==> src/rtl/io_port_responder.sv <==
// io_port_responder: I/O-bus responder for the core's IN/OUT instructions.
// Port 0x00 bridges console words through TX/RX FIFOs to valid/ready streams,
// port 0x01 reports FIFO status and port 0x02 is a prescaled 16-bit timer.
module io_port_responder #(
   parameter int unsigned TX_DEPTH = 4,
   parameter int unsigned RX_DEPTH = 4,
   parameter int unsigned PRESCALE = 16
) (
   input  logic        clk,
   input  logic        rst_n,
   input  logic        io_req,
   input  logic        io_we,
   input  logic [7:0]  io_addr,
   input  logic [15:0] io_wdata,
   output logic        io_ack,
   output logic [15:0] io_rdata,
   output logic        tx_valid,
   output logic [15:0] tx_data,
   input  logic        tx_ready,
   input  logic        rx_valid,
   input  logic [15:0] rx_data,
   output logic        rx_ready
);

   localparam int unsigned TX_AW = $clog2(TX_DEPTH);
   localparam int unsigned RX_AW = $clog2(RX_DEPTH);
   localparam int unsigned PS_W  = $clog2(PRESCALE + 1);
   localparam logic [TX_AW:0]  TX_FULL_CNT = (TX_AW + 1)'(TX_DEPTH);
   localparam logic [RX_AW:0]  RX_FULL_CNT = (RX_AW + 1)'(RX_DEPTH);
   localparam logic [PS_W-1:0] PS_LAST     = PS_W'(PRESCALE - 1);

   typedef enum logic [1:0] {IDLE, WAIT_TX, ACK} state_t;
   state_t state;

   logic [15:0]      tx_mem [TX_DEPTH];
   logic [TX_AW-1:0] tx_wr_ptr, tx_rd_ptr;
   logic [TX_AW:0]   tx_count;
   logic [15:0]      rx_mem [RX_DEPTH];
   logic [RX_AW-1:0] rx_wr_ptr, rx_rd_ptr;
   logic [RX_AW:0]   rx_count;
   logic [15:0]      timer;
   logic [PS_W-1:0]  prescaler;

   logic        tx_full, rx_empty;
   logic        tx_push, tx_pop, rx_push, rx_pop, timer_load;
   logic [15:0] read_value;

   assign tx_full  = (tx_count == TX_FULL_CNT);
   assign rx_empty = (rx_count == '0);
   assign tx_valid = (tx_count != '0);
   assign tx_data  = tx_mem[tx_rd_ptr];
   assign rx_ready = (rx_count != RX_FULL_CNT);
   assign tx_pop   = tx_valid & tx_ready;
   assign rx_push  = rx_valid & rx_ready;

   // Decode the current access into FIFO/timer side effects and the read value
   always_comb begin
      tx_push    = 1'b0;
      rx_pop     = 1'b0;
      timer_load = 1'b0;
      read_value = '0;
      case (state)
         IDLE: begin
            if (io_req) begin
               case (io_addr)
                  8'h00: begin
                     if (io_we) tx_push = !tx_full;
                     else       rx_pop  = !rx_empty;
                  end
                  8'h02:   timer_load = io_we;
                  default: ;
               endcase
            end
         end
         WAIT_TX: tx_push = !tx_full;
         default: ;
      endcase
      case (io_addr)
         8'h00:   read_value = rx_empty ? 16'h0000 : rx_mem[rx_rd_ptr];
         8'h01:   read_value = {14'b0, !tx_full, !rx_empty};
         8'h02:   read_value = timer;
         default: read_value = '0;
      endcase
   end

   // Access FSM with registered ack and read data
   always_ff @(posedge clk or negedge rst_n) begin
      if (!rst_n) begin
         state    <= IDLE;
         io_ack   <= 1'b0;
         io_rdata <= '0;
      end else begin
         io_ack <= 1'b0;
         case (state)
            IDLE: begin
               if (io_req) begin
                  if (!io_we) io_rdata <= read_value;
                  if (io_we && io_addr == 8'h00 && tx_full) begin
                     state <= WAIT_TX;
                  end else begin
                     state  <= ACK;
                     io_ack <= 1'b1;
                  end
               end
            end
            WAIT_TX: begin
               if (!tx_full) begin
                  state  <= ACK;
                  io_ack <= 1'b1;
               end
            end
            ACK:     state <= IDLE;
            default: state <= IDLE;
         endcase
      end
   end

   // FIFO storage arrays (no reset needed; validity tracked by the counts)
   always_ff @(posedge clk) begin
      if (tx_push) tx_mem[tx_wr_ptr] <= io_wdata;
      if (rx_push) rx_mem[rx_wr_ptr] <= rx_data;
   end

   // TX FIFO pointers and occupancy
   always_ff @(posedge clk or negedge rst_n) begin
      if (!rst_n) begin
         tx_wr_ptr <= '0;
         tx_rd_ptr <= '0;
         tx_count  <= '0;
      end else begin
         if (tx_push) tx_wr_ptr <= tx_wr_ptr + 1'b1;
         if (tx_pop)  tx_rd_ptr <= tx_rd_ptr + 1'b1;
         case ({tx_push, tx_pop})
            2'b10:   tx_count <= tx_count + 1'b1;
            2'b01:   tx_count <= tx_count - 1'b1;
            default: ;
         endcase
      end
   end

   // RX FIFO pointers and occupancy
   always_ff @(posedge clk or negedge rst_n) begin
      if (!rst_n) begin
         rx_wr_ptr <= '0;
         rx_rd_ptr <= '0;
         rx_count  <= '0;
      end else begin
         if (rx_push) rx_wr_ptr <= rx_wr_ptr + 1'b1;
         if (rx_pop)  rx_rd_ptr <= rx_rd_ptr + 1'b1;
         case ({rx_push, rx_pop})
            2'b10:   rx_count <= rx_count + 1'b1;
            2'b01:   rx_count <= rx_count - 1'b1;
            default: ;
         endcase
      end
   end

   // Prescaled timer; a core write overrides a coincident increment and restarts the prescaler
   always_ff @(posedge clk or negedge rst_n) begin
      if (!rst_n) begin
         timer     <= '0;
         prescaler <= '0;
      end else if (timer_load) begin
         timer     <= io_wdata;
         prescaler <= '0;
      end else if (prescaler == PS_LAST) begin
         timer     <= timer + 1'b1;
         prescaler <= '0;
      end else begin
         prescaler <= prescaler + 1'b1;
      end
   end

endmodule

==> config.mk <==
export PLATFORM = asap7
export DESIGN_NAME = io_port_responder
export DESIGN_NICKNAME = d
export VERILOG_FILES = /design/src/rtl/io_port_responder.sv
export SDC_FILE = /design/constraint.sdc
export NUM_CORES = 1
export LEC_CHECK = 0
export ABC_AREA = 1
export BUFFER_PORTS_ARGS = -buffer_cell BUFx2_ASAP7_75t_R
export CORE_MARGIN = 1.2
export CORE_UTILIZATION = 40
export CORNER = TC
export CTS_BUF_LIST = BUFx8_ASAP7_75t_R
export DETAILED_ROUTE_END_ITERATION = 6
export PLACE_DENSITY = 0.61
export SYNTH_ARGS = -nofsm -noshare
export SYNTH_HDL_FRONTEND = slang
export SYNTH_SLANG_ARGS = --single-unit
==> constraint.sdc <==
# times in ps, capacitances in fF
create_clock -name clk -period 410 [get_ports clk]
set_clock_uncertainty 10 [all_clocks]
set_input_delay 82 -clock clk [delete_from_list [all_inputs] [get_ports clk]]
set_output_delay 82 -clock clk [all_outputs]
set_load 1 [all_outputs]
==> flow_summary.ini, run 1 <==
[sta]
worstMarginPinSlew_ps = 177.1
final-hold-violation-count = 0
rsz0062_at_grt = no
period_minus_slack_ps = 385.5
maxSlewHeadroom_pct = 44.66
slew_viol_final = 0
setup_viol = 0
min_period_over_period_pct = 94.03
fmax_mhz = 2594
tns_ps = 0

[logic_synthesis]
synthArstFlopShare_pct = 29.67
synth_xor_area_share_pct = 2.118
yosys.area_share.adder_pct = 0
ys_ff_latch = 182
yosysWarningCount = 1
avgSynthCellArea_um2 = 0.1356
yosysSeqAreaShare_pct = 42.41
synth_compound_area_share_pct = 23.99
synth_comb_area_leader = simple AND/OR/NAND/NOR gates
netlist_instances = 1005
synth_flop_cell = DFFHQNx1
synth_simple_gate_area_share_pct = 25.15
synth_cell_types = 36
netlist_area_um2 = 136.3

[job]
max_cap_violations = 0

[drt]
dr.pass1.iters = 3
first_iter_violations = 147
m2_length_um = 1093
wl_um = 2596
wl_m4_um = 151
viasPerCell = 6.837
vias = 8567
dr_wl_m3_um = 1276
drtAntennaViolNets = 0
wl_per_cell_um = 2.072
drc_errors = 0

[placement]
dp_hpwl_um = 1777
place_area_um2 = 144.0
io_buffers = 80
place_congestion = 0.5202

[global_routing]
grt_overflow = 0
track_usage_pct = 7.379
grt_pass1_vias = 8014
grt_pass1_wl_um = 4121
grt_max_degree = 38

[worst_setup_path]
worstPathMaxFanout = 15
start_kind = flop
path_class = flop to output port
crit_path_end_kind = output port
worst-r2r-setup-slack_ps = 83
required_ps = 318
worstPathArrival_ps = 294

[power]
swShare_pct = 34.68
p_seq_share_pct = 43.1
max-vdd-ir-drop_uv = 2970
p_comb_share_pct = 35.8
p_leak_uw = 0.1254
internal_power_uw = 1200
p_per_area_nw_per_um2 = 12280
p_switching_uw = 637.3
clkPwrFrac_pct = 21.0

[floorplanning]
fp.dieH_um = 20.86
fp.coreArea_um2 = 333.1
boundaryPins = 81
die_x_um = 20.86
dieArea_um2 = 435.1
initial_utilization_pct = 40.91
rows = 67

[cells_and_area]
nets = 1152
final_cell_mix = 242 x AO21x1, 182 x NAND2x1, 128 x DFFHQNx1
final_common_cell = AO21x1
layout.area.seq_um2 = 57.80
multi_input_area_um2 = 69.85
syn_to_final_growth_pct = 9.768
fill_cells = 1721
drive_gt1_share_pct = 24.84
design_area_um2 = 149.6
diodes = 0
post-route-util_pct = 44.91

[cts]
cts_sinks = 182
insertion_delay_ps = 67
postCtsSetupBuffers = 0
cts_buffer_depth = 2
ctsResizeCount = 0
ctsHtreeMaxLevel = 4
path_clk_slew_ps = 22
hold_buffers = 0
cts_tree = done
cts_root_buf = BUFx8
numCtsBuffers = 17

[status]
run_status = finished, final reports clean

[worst_hold_path]
hold_path.class = primary input to flop
[per-layer routing]
metal | global-route usage, % | vias up | part of all wire [%]
M3 | 14.82 | 293 | 49
M1 | - | 3444 | -
M4 | 1.872 | 60 | 5.8
M6 | 0 | 0 | 0
M2 | 17.33 | 4768 | 42
M5 | 1.938 | 2 | 2.9
M7 | 0 | - | 0
[worst paths after layout]
kind	from	to	depth (start not counted)
max	tx_rd_ptr[1]$_DFFE_PN0P_	tx_data[5]	6
min	rx_data[6]	rx_mem[1][6]$_DFFE_PP_	2
max reg2reg	rx_count[2]$_DFFE_PN0P_	rx_mem[3][5]$_DFFE_PP_	8
min reg2reg	io_rdata[0]$_DFFE_PN0P_	io_rdata[0]$_DFFE_PN0P_	1
max in group asynchronous	rst_n	timer[15]$_DFFE_PN0P_	2
min in group asynchronous	rst_n	tx_count[0]$_DFFE_PN0P_	1
[stage by stage]
| stage | setup slack, ps | hold slack [ps] | total power [µW] | std cells |
|---|---|---|---|---|
| 4_1_cts | 19.03 | 26.78 | 1849 | 1253 |
| 6_report | 24.49 | 29.68 | 1837 | 1253 |
| 2_1_floorplan | 105.3 | 46.40 | 1381 | 1058 |
| 5_1_grt | 9.332 | 24.88 | 1904 | 1253 |
| 3_5_place_dp | 56.57 | 48.56 | 1475 | 1221 |
| 3_3_place_gp | 59.91 | 48.04 | 1474 | 1221 |
[state kept, by name, summed over array words and instances, names as in the netlist]
register,flops
rx_mem,64
tx_mem,64
io_rdata,16
timer,16
prescaler,5
rx_count,3
tx_count,3
rx_rd_ptr,2
rx_wr_ptr,2
state,2
tx_rd_ptr,2
tx_wr_ptr,2
io_ack,1
[logic make-up after synthesis]
kind of cell           after synthesis
AND/OR/NAND/NOR                    339
AO/OA/AOI/OAI                      339
other                                1
XOR/XNOR                            18
buffers and inverters              126
flip-flops                         182
[Yosys cell counts (3+ instances only)]
master,number,area (µm²)
BUFx2,53,3.864
NAND2x2,48,6.998
AND4x1,4,0.4082
OAI22x1,3,0.4374
NAND2x1,182,15.92
OAI21x1,17,1.983
OA22x2,14,2.041
XOR2x2,16,2.566
OA21x2,38,3.878
NOR2x2,8,1.166
DFFASRHQNx1,54,20.47
INVx1,54,2.362
DFFHQNx1,128,37.32
AO21x1,242,21.17
NOR2x1,57,4.986
BUFx12f,4,1.050
NAND3x1,4,0.6415
AND3x1,9,0.7873
AOI21x1,16,1.866
AOI22x1,7,1.021
AND2x4,5,0.7290
BUFx3,8,0.6998
OR3x1,5,0.4374
BUFx4f,3,0.3499
AND2x2,10,0.8748
[critical path, stage by stage (launching register included)]
cell	delay [ps]
DFFASRHQNx1	62
INVx1	35
BUFx3	43
AO21x1	28
AO21x1	23
NAND2x1	12
BUFx2	20
[final cells by class]
type / count / area share [%]
multi-input combinational: 696 / 46.70
tie: 54 / 1.579
sequential: 182 / 38.64
tap: 134 / 2.612
clock buffer: 17 / 1.988
inverter: 58 / 1.754
clock inverter: 15 / 1.764
timing repair buffer: 97 / 4.971
[power groups by stage]
stage	combinational (µW)	sequential, µW	clock (µW)
floorplan	576	804	0
global placement	661	813	0
detailed placement	663	812	0
CTS	665	794	390
global route	697	801	406
finish	658	793	386
(Power assumes the default switching activity.)
==> inputs of run 2 (changes only) <==
Settings changed: ABC_AREA 1 to not set.
==> run 2 against run 1 <==
Compared with the run above:
- maximum frequency about the same
- largest power group unchanged
- sequential cell count unchanged
- combinational power decreased by 6.7%
- count of clock-buffer cells in the layout increased by 2
- critical path type unchanged
==> flow_summary.ini, run 2 <==
[status]
run_status = finished, final reports clean

[cts]
path_clk_slew_ps = 23
insertion_delay_ps = 68
cts_root_buf = BUFx8
ctsHtreeMaxLevel = 4
hold_buffers = 0
cts_buffer_depth = 2
postCtsSetupBuffers = 0
cts_tree = done
ctsResizeCount = 0
numCtsBuffers = 17
cts_sinks = 182

[drt]
viasPerCell = 6.932
drc_errors = 0
vias = 8499
wl_per_cell_um = 2.002
dr.pass1.iters = 4
wl_um = 2455
drtAntennaViolNets = 0
first_iter_violations = 243

[cells_and_area]
nets = 1129
final_common_cell = AO21x1
final_cell_mix = 205 x AO21x1, 128 x DFFHQNx1, 117 x INVx1
fill_cells = 1667
reg_top3 = rx_mem x64, tx_mem x64
diodes = 0
post-route-util_pct = 45.15
syn_to_final_growth_pct = 11.06
final_cells = 1226
drive_gt1_share_pct = 22.72

[logic_synthesis]
yosysTopAreaCell = DFFHQNx1
post-synth-top-count-cell = AO21x1
synthArstFlopShare_pct = 29.67
netlist_instances = 969
synth_cell_types = 32
synth_flop_cell = DFFHQNx1
yosysWarningCount = 1
synth_common_cells = 206 x AO21x1, 128 x DFFHQNx1, 117 x INVx1
avgSynthCellArea_um2 = 0.1304
netlist_area_um2 = 126.4
synthTopCellsByArea = DFFHQNx1 30%, DFFASRHQNx1 16%, AO21x1 14%
ys_ff_latch = 182
synth_top_cell_area_share_pct = 29.53
yosysSeqAreaShare_pct = 45.73

[worst_setup_path]
critical_path.slowest_cell = DFFASRHQNx1
reg2regPathDepth = 5
cpPeakStageDelay_ps = 66
start_kind = flop
crit_cells = 5
crit_path_end_kind = output port
critical_path.top_delay_family = flip-flops
worstPathArrival_ps = 293
timing.critical_path.buf_inv = 2
crit_chain = BUFx6f -> NAND2x1 -> OA211x2 -> AO21x1 -> BUFx2
r2r_start = timer[4]$_DFFE_PN0P_
path_class = flop to output port
required_ps = 318
crit_start = tx_rd_ptr[0]$_DFFE_PN0P_
worstPathMaxFanout = 48

[floorplanning]
dieArea_um2 = 407.0
fp.dieH_um = 20.17
die_x_um = 20.17
initial_utilization_pct = 40.66
boundaryPins = 81
fp.coreArea_um2 = 310.8
rows = 65

[power]
p_switching_uw = 591.6
p_seq_share_pct = 45.0
internal_power_uw = 1207
max-vdd-ir-drop_uv = 3205
p_comb_share_pct = 34.2
p_per_area_nw_per_um2 = 12820
swShare_pct = 32.89
clkPwrFrac_pct = 20.9
p_leak_uw = 0.1177

[sta]
min_period_over_period_pct = 94.02
setup_viol = 0
slew_viol_final = 0
period_minus_slack_ps = 385.5
maxSlewHeadroom_pct = 48.85
rsz0062_at_grt = no
tns_ps = 0
final-hold-violation-count = 0
worstMarginPinSlew_ps = 163.7
fmax_mhz = 2594

[placement]
place_congestion = 0.5294
io_buffers = 80
dp_hpwl_um = 1685
dp.cells = 1194

[global_routing]
track_usage_pct = 7.406
grt_overflow = 0
grt_max_degree = 49
grt_pass1_wl_um = 3899
grt_pass1_vias = 7731

[worst_hold_path]
hold_path.class = primary input to async pin

[job]
max_cap_violations = 0
[run 2: changes by cell type after synthesis, sizes merged, moves of 31 or more]
cell | before | now
OA21 | 38 | 7
AO21 | 242 | 210
AND3 | 9 | 85
OA211 | 0 | 39
NAND2 | 230 | 48
INV | 58 | 117
[run 2: final cells by class]
cell class                      count  area, µm²  area share [%]
Inverter                          117      5.118           3.646
Multi-Input combinational cell    610      58.68           41.81
Sequential cell                   182      57.80           41.18
Timing Repair Buffer              101      7.902           5.630
Clock inverter                     13      1.385          0.9868
Tie cell                           54      2.362           1.683
Clock buffer                       19      3.324           2.368
Tap cell                          130      3.791           2.701
[run 2: final timing paths]
path | to | slack [ps]
max in group asynchronous | io_rdata[12]$_DFFE_PN0P_ | 264
worst max register to register | timer[13]$_DFFE_PN0P_ | 71
worst min-delay path | rx_wr_ptr[0]$_DFFE_PN0P_ | 27
min in group clk | rx_mem[2][6]$_DFFE_PP_ | 31
worst min register to register | io_rdata[0]$_DFFE_PN0P_ | 50
worst max-delay path | tx_data[14] | 25
[run 2: through the flow]
step                setup WS [ps]  total power (µW)  hold slack (ps)  area [µm²]
global placement            55.70              1440            51.09       135.7
global route                23.53              1863            25.99       140.4
CTS                         34.31              1808            27.42       140.4
finish                      24.52              1799            27.04       140.4
detailed placement          53.88              1443            51.45       135.7
floorplan                   95.28              1358            46.03       128.7
[run 2: power by group through the flow]
stage	combinational [µW]	clock [µW]	sequential, µW
after global routing	650	396	817
after CTS	618	380	810
after floorplan	546	0	812
final	614	376	809
after detailed placement	615	0	828
after global placement	613	0	827
[run 2: cell families (layout without fill, tap and decap cells)]
kind of cell / after synthesis / in the layout / share of synthesized area, %
compound gates: 300 / 300 / 23.25
simple gates: 289 / 289 / 20.51
flops: 182 / 182 / 45.73
buf+inv: 176 / 250 / 7.810
xor+xnor: 21 / 21 / 2.665
other cells: 1 / 54 / 0.03461
[run 2: per-layer routing]
layer	share of wire (%)	global-route usage (%)	routed length, µm
M3	48	14.68	1190
M6	0	0	0
M2	43	17.50	1059
M5	2.6	2.078	64
M4	5.7	1.872	140
M7	0	0	0
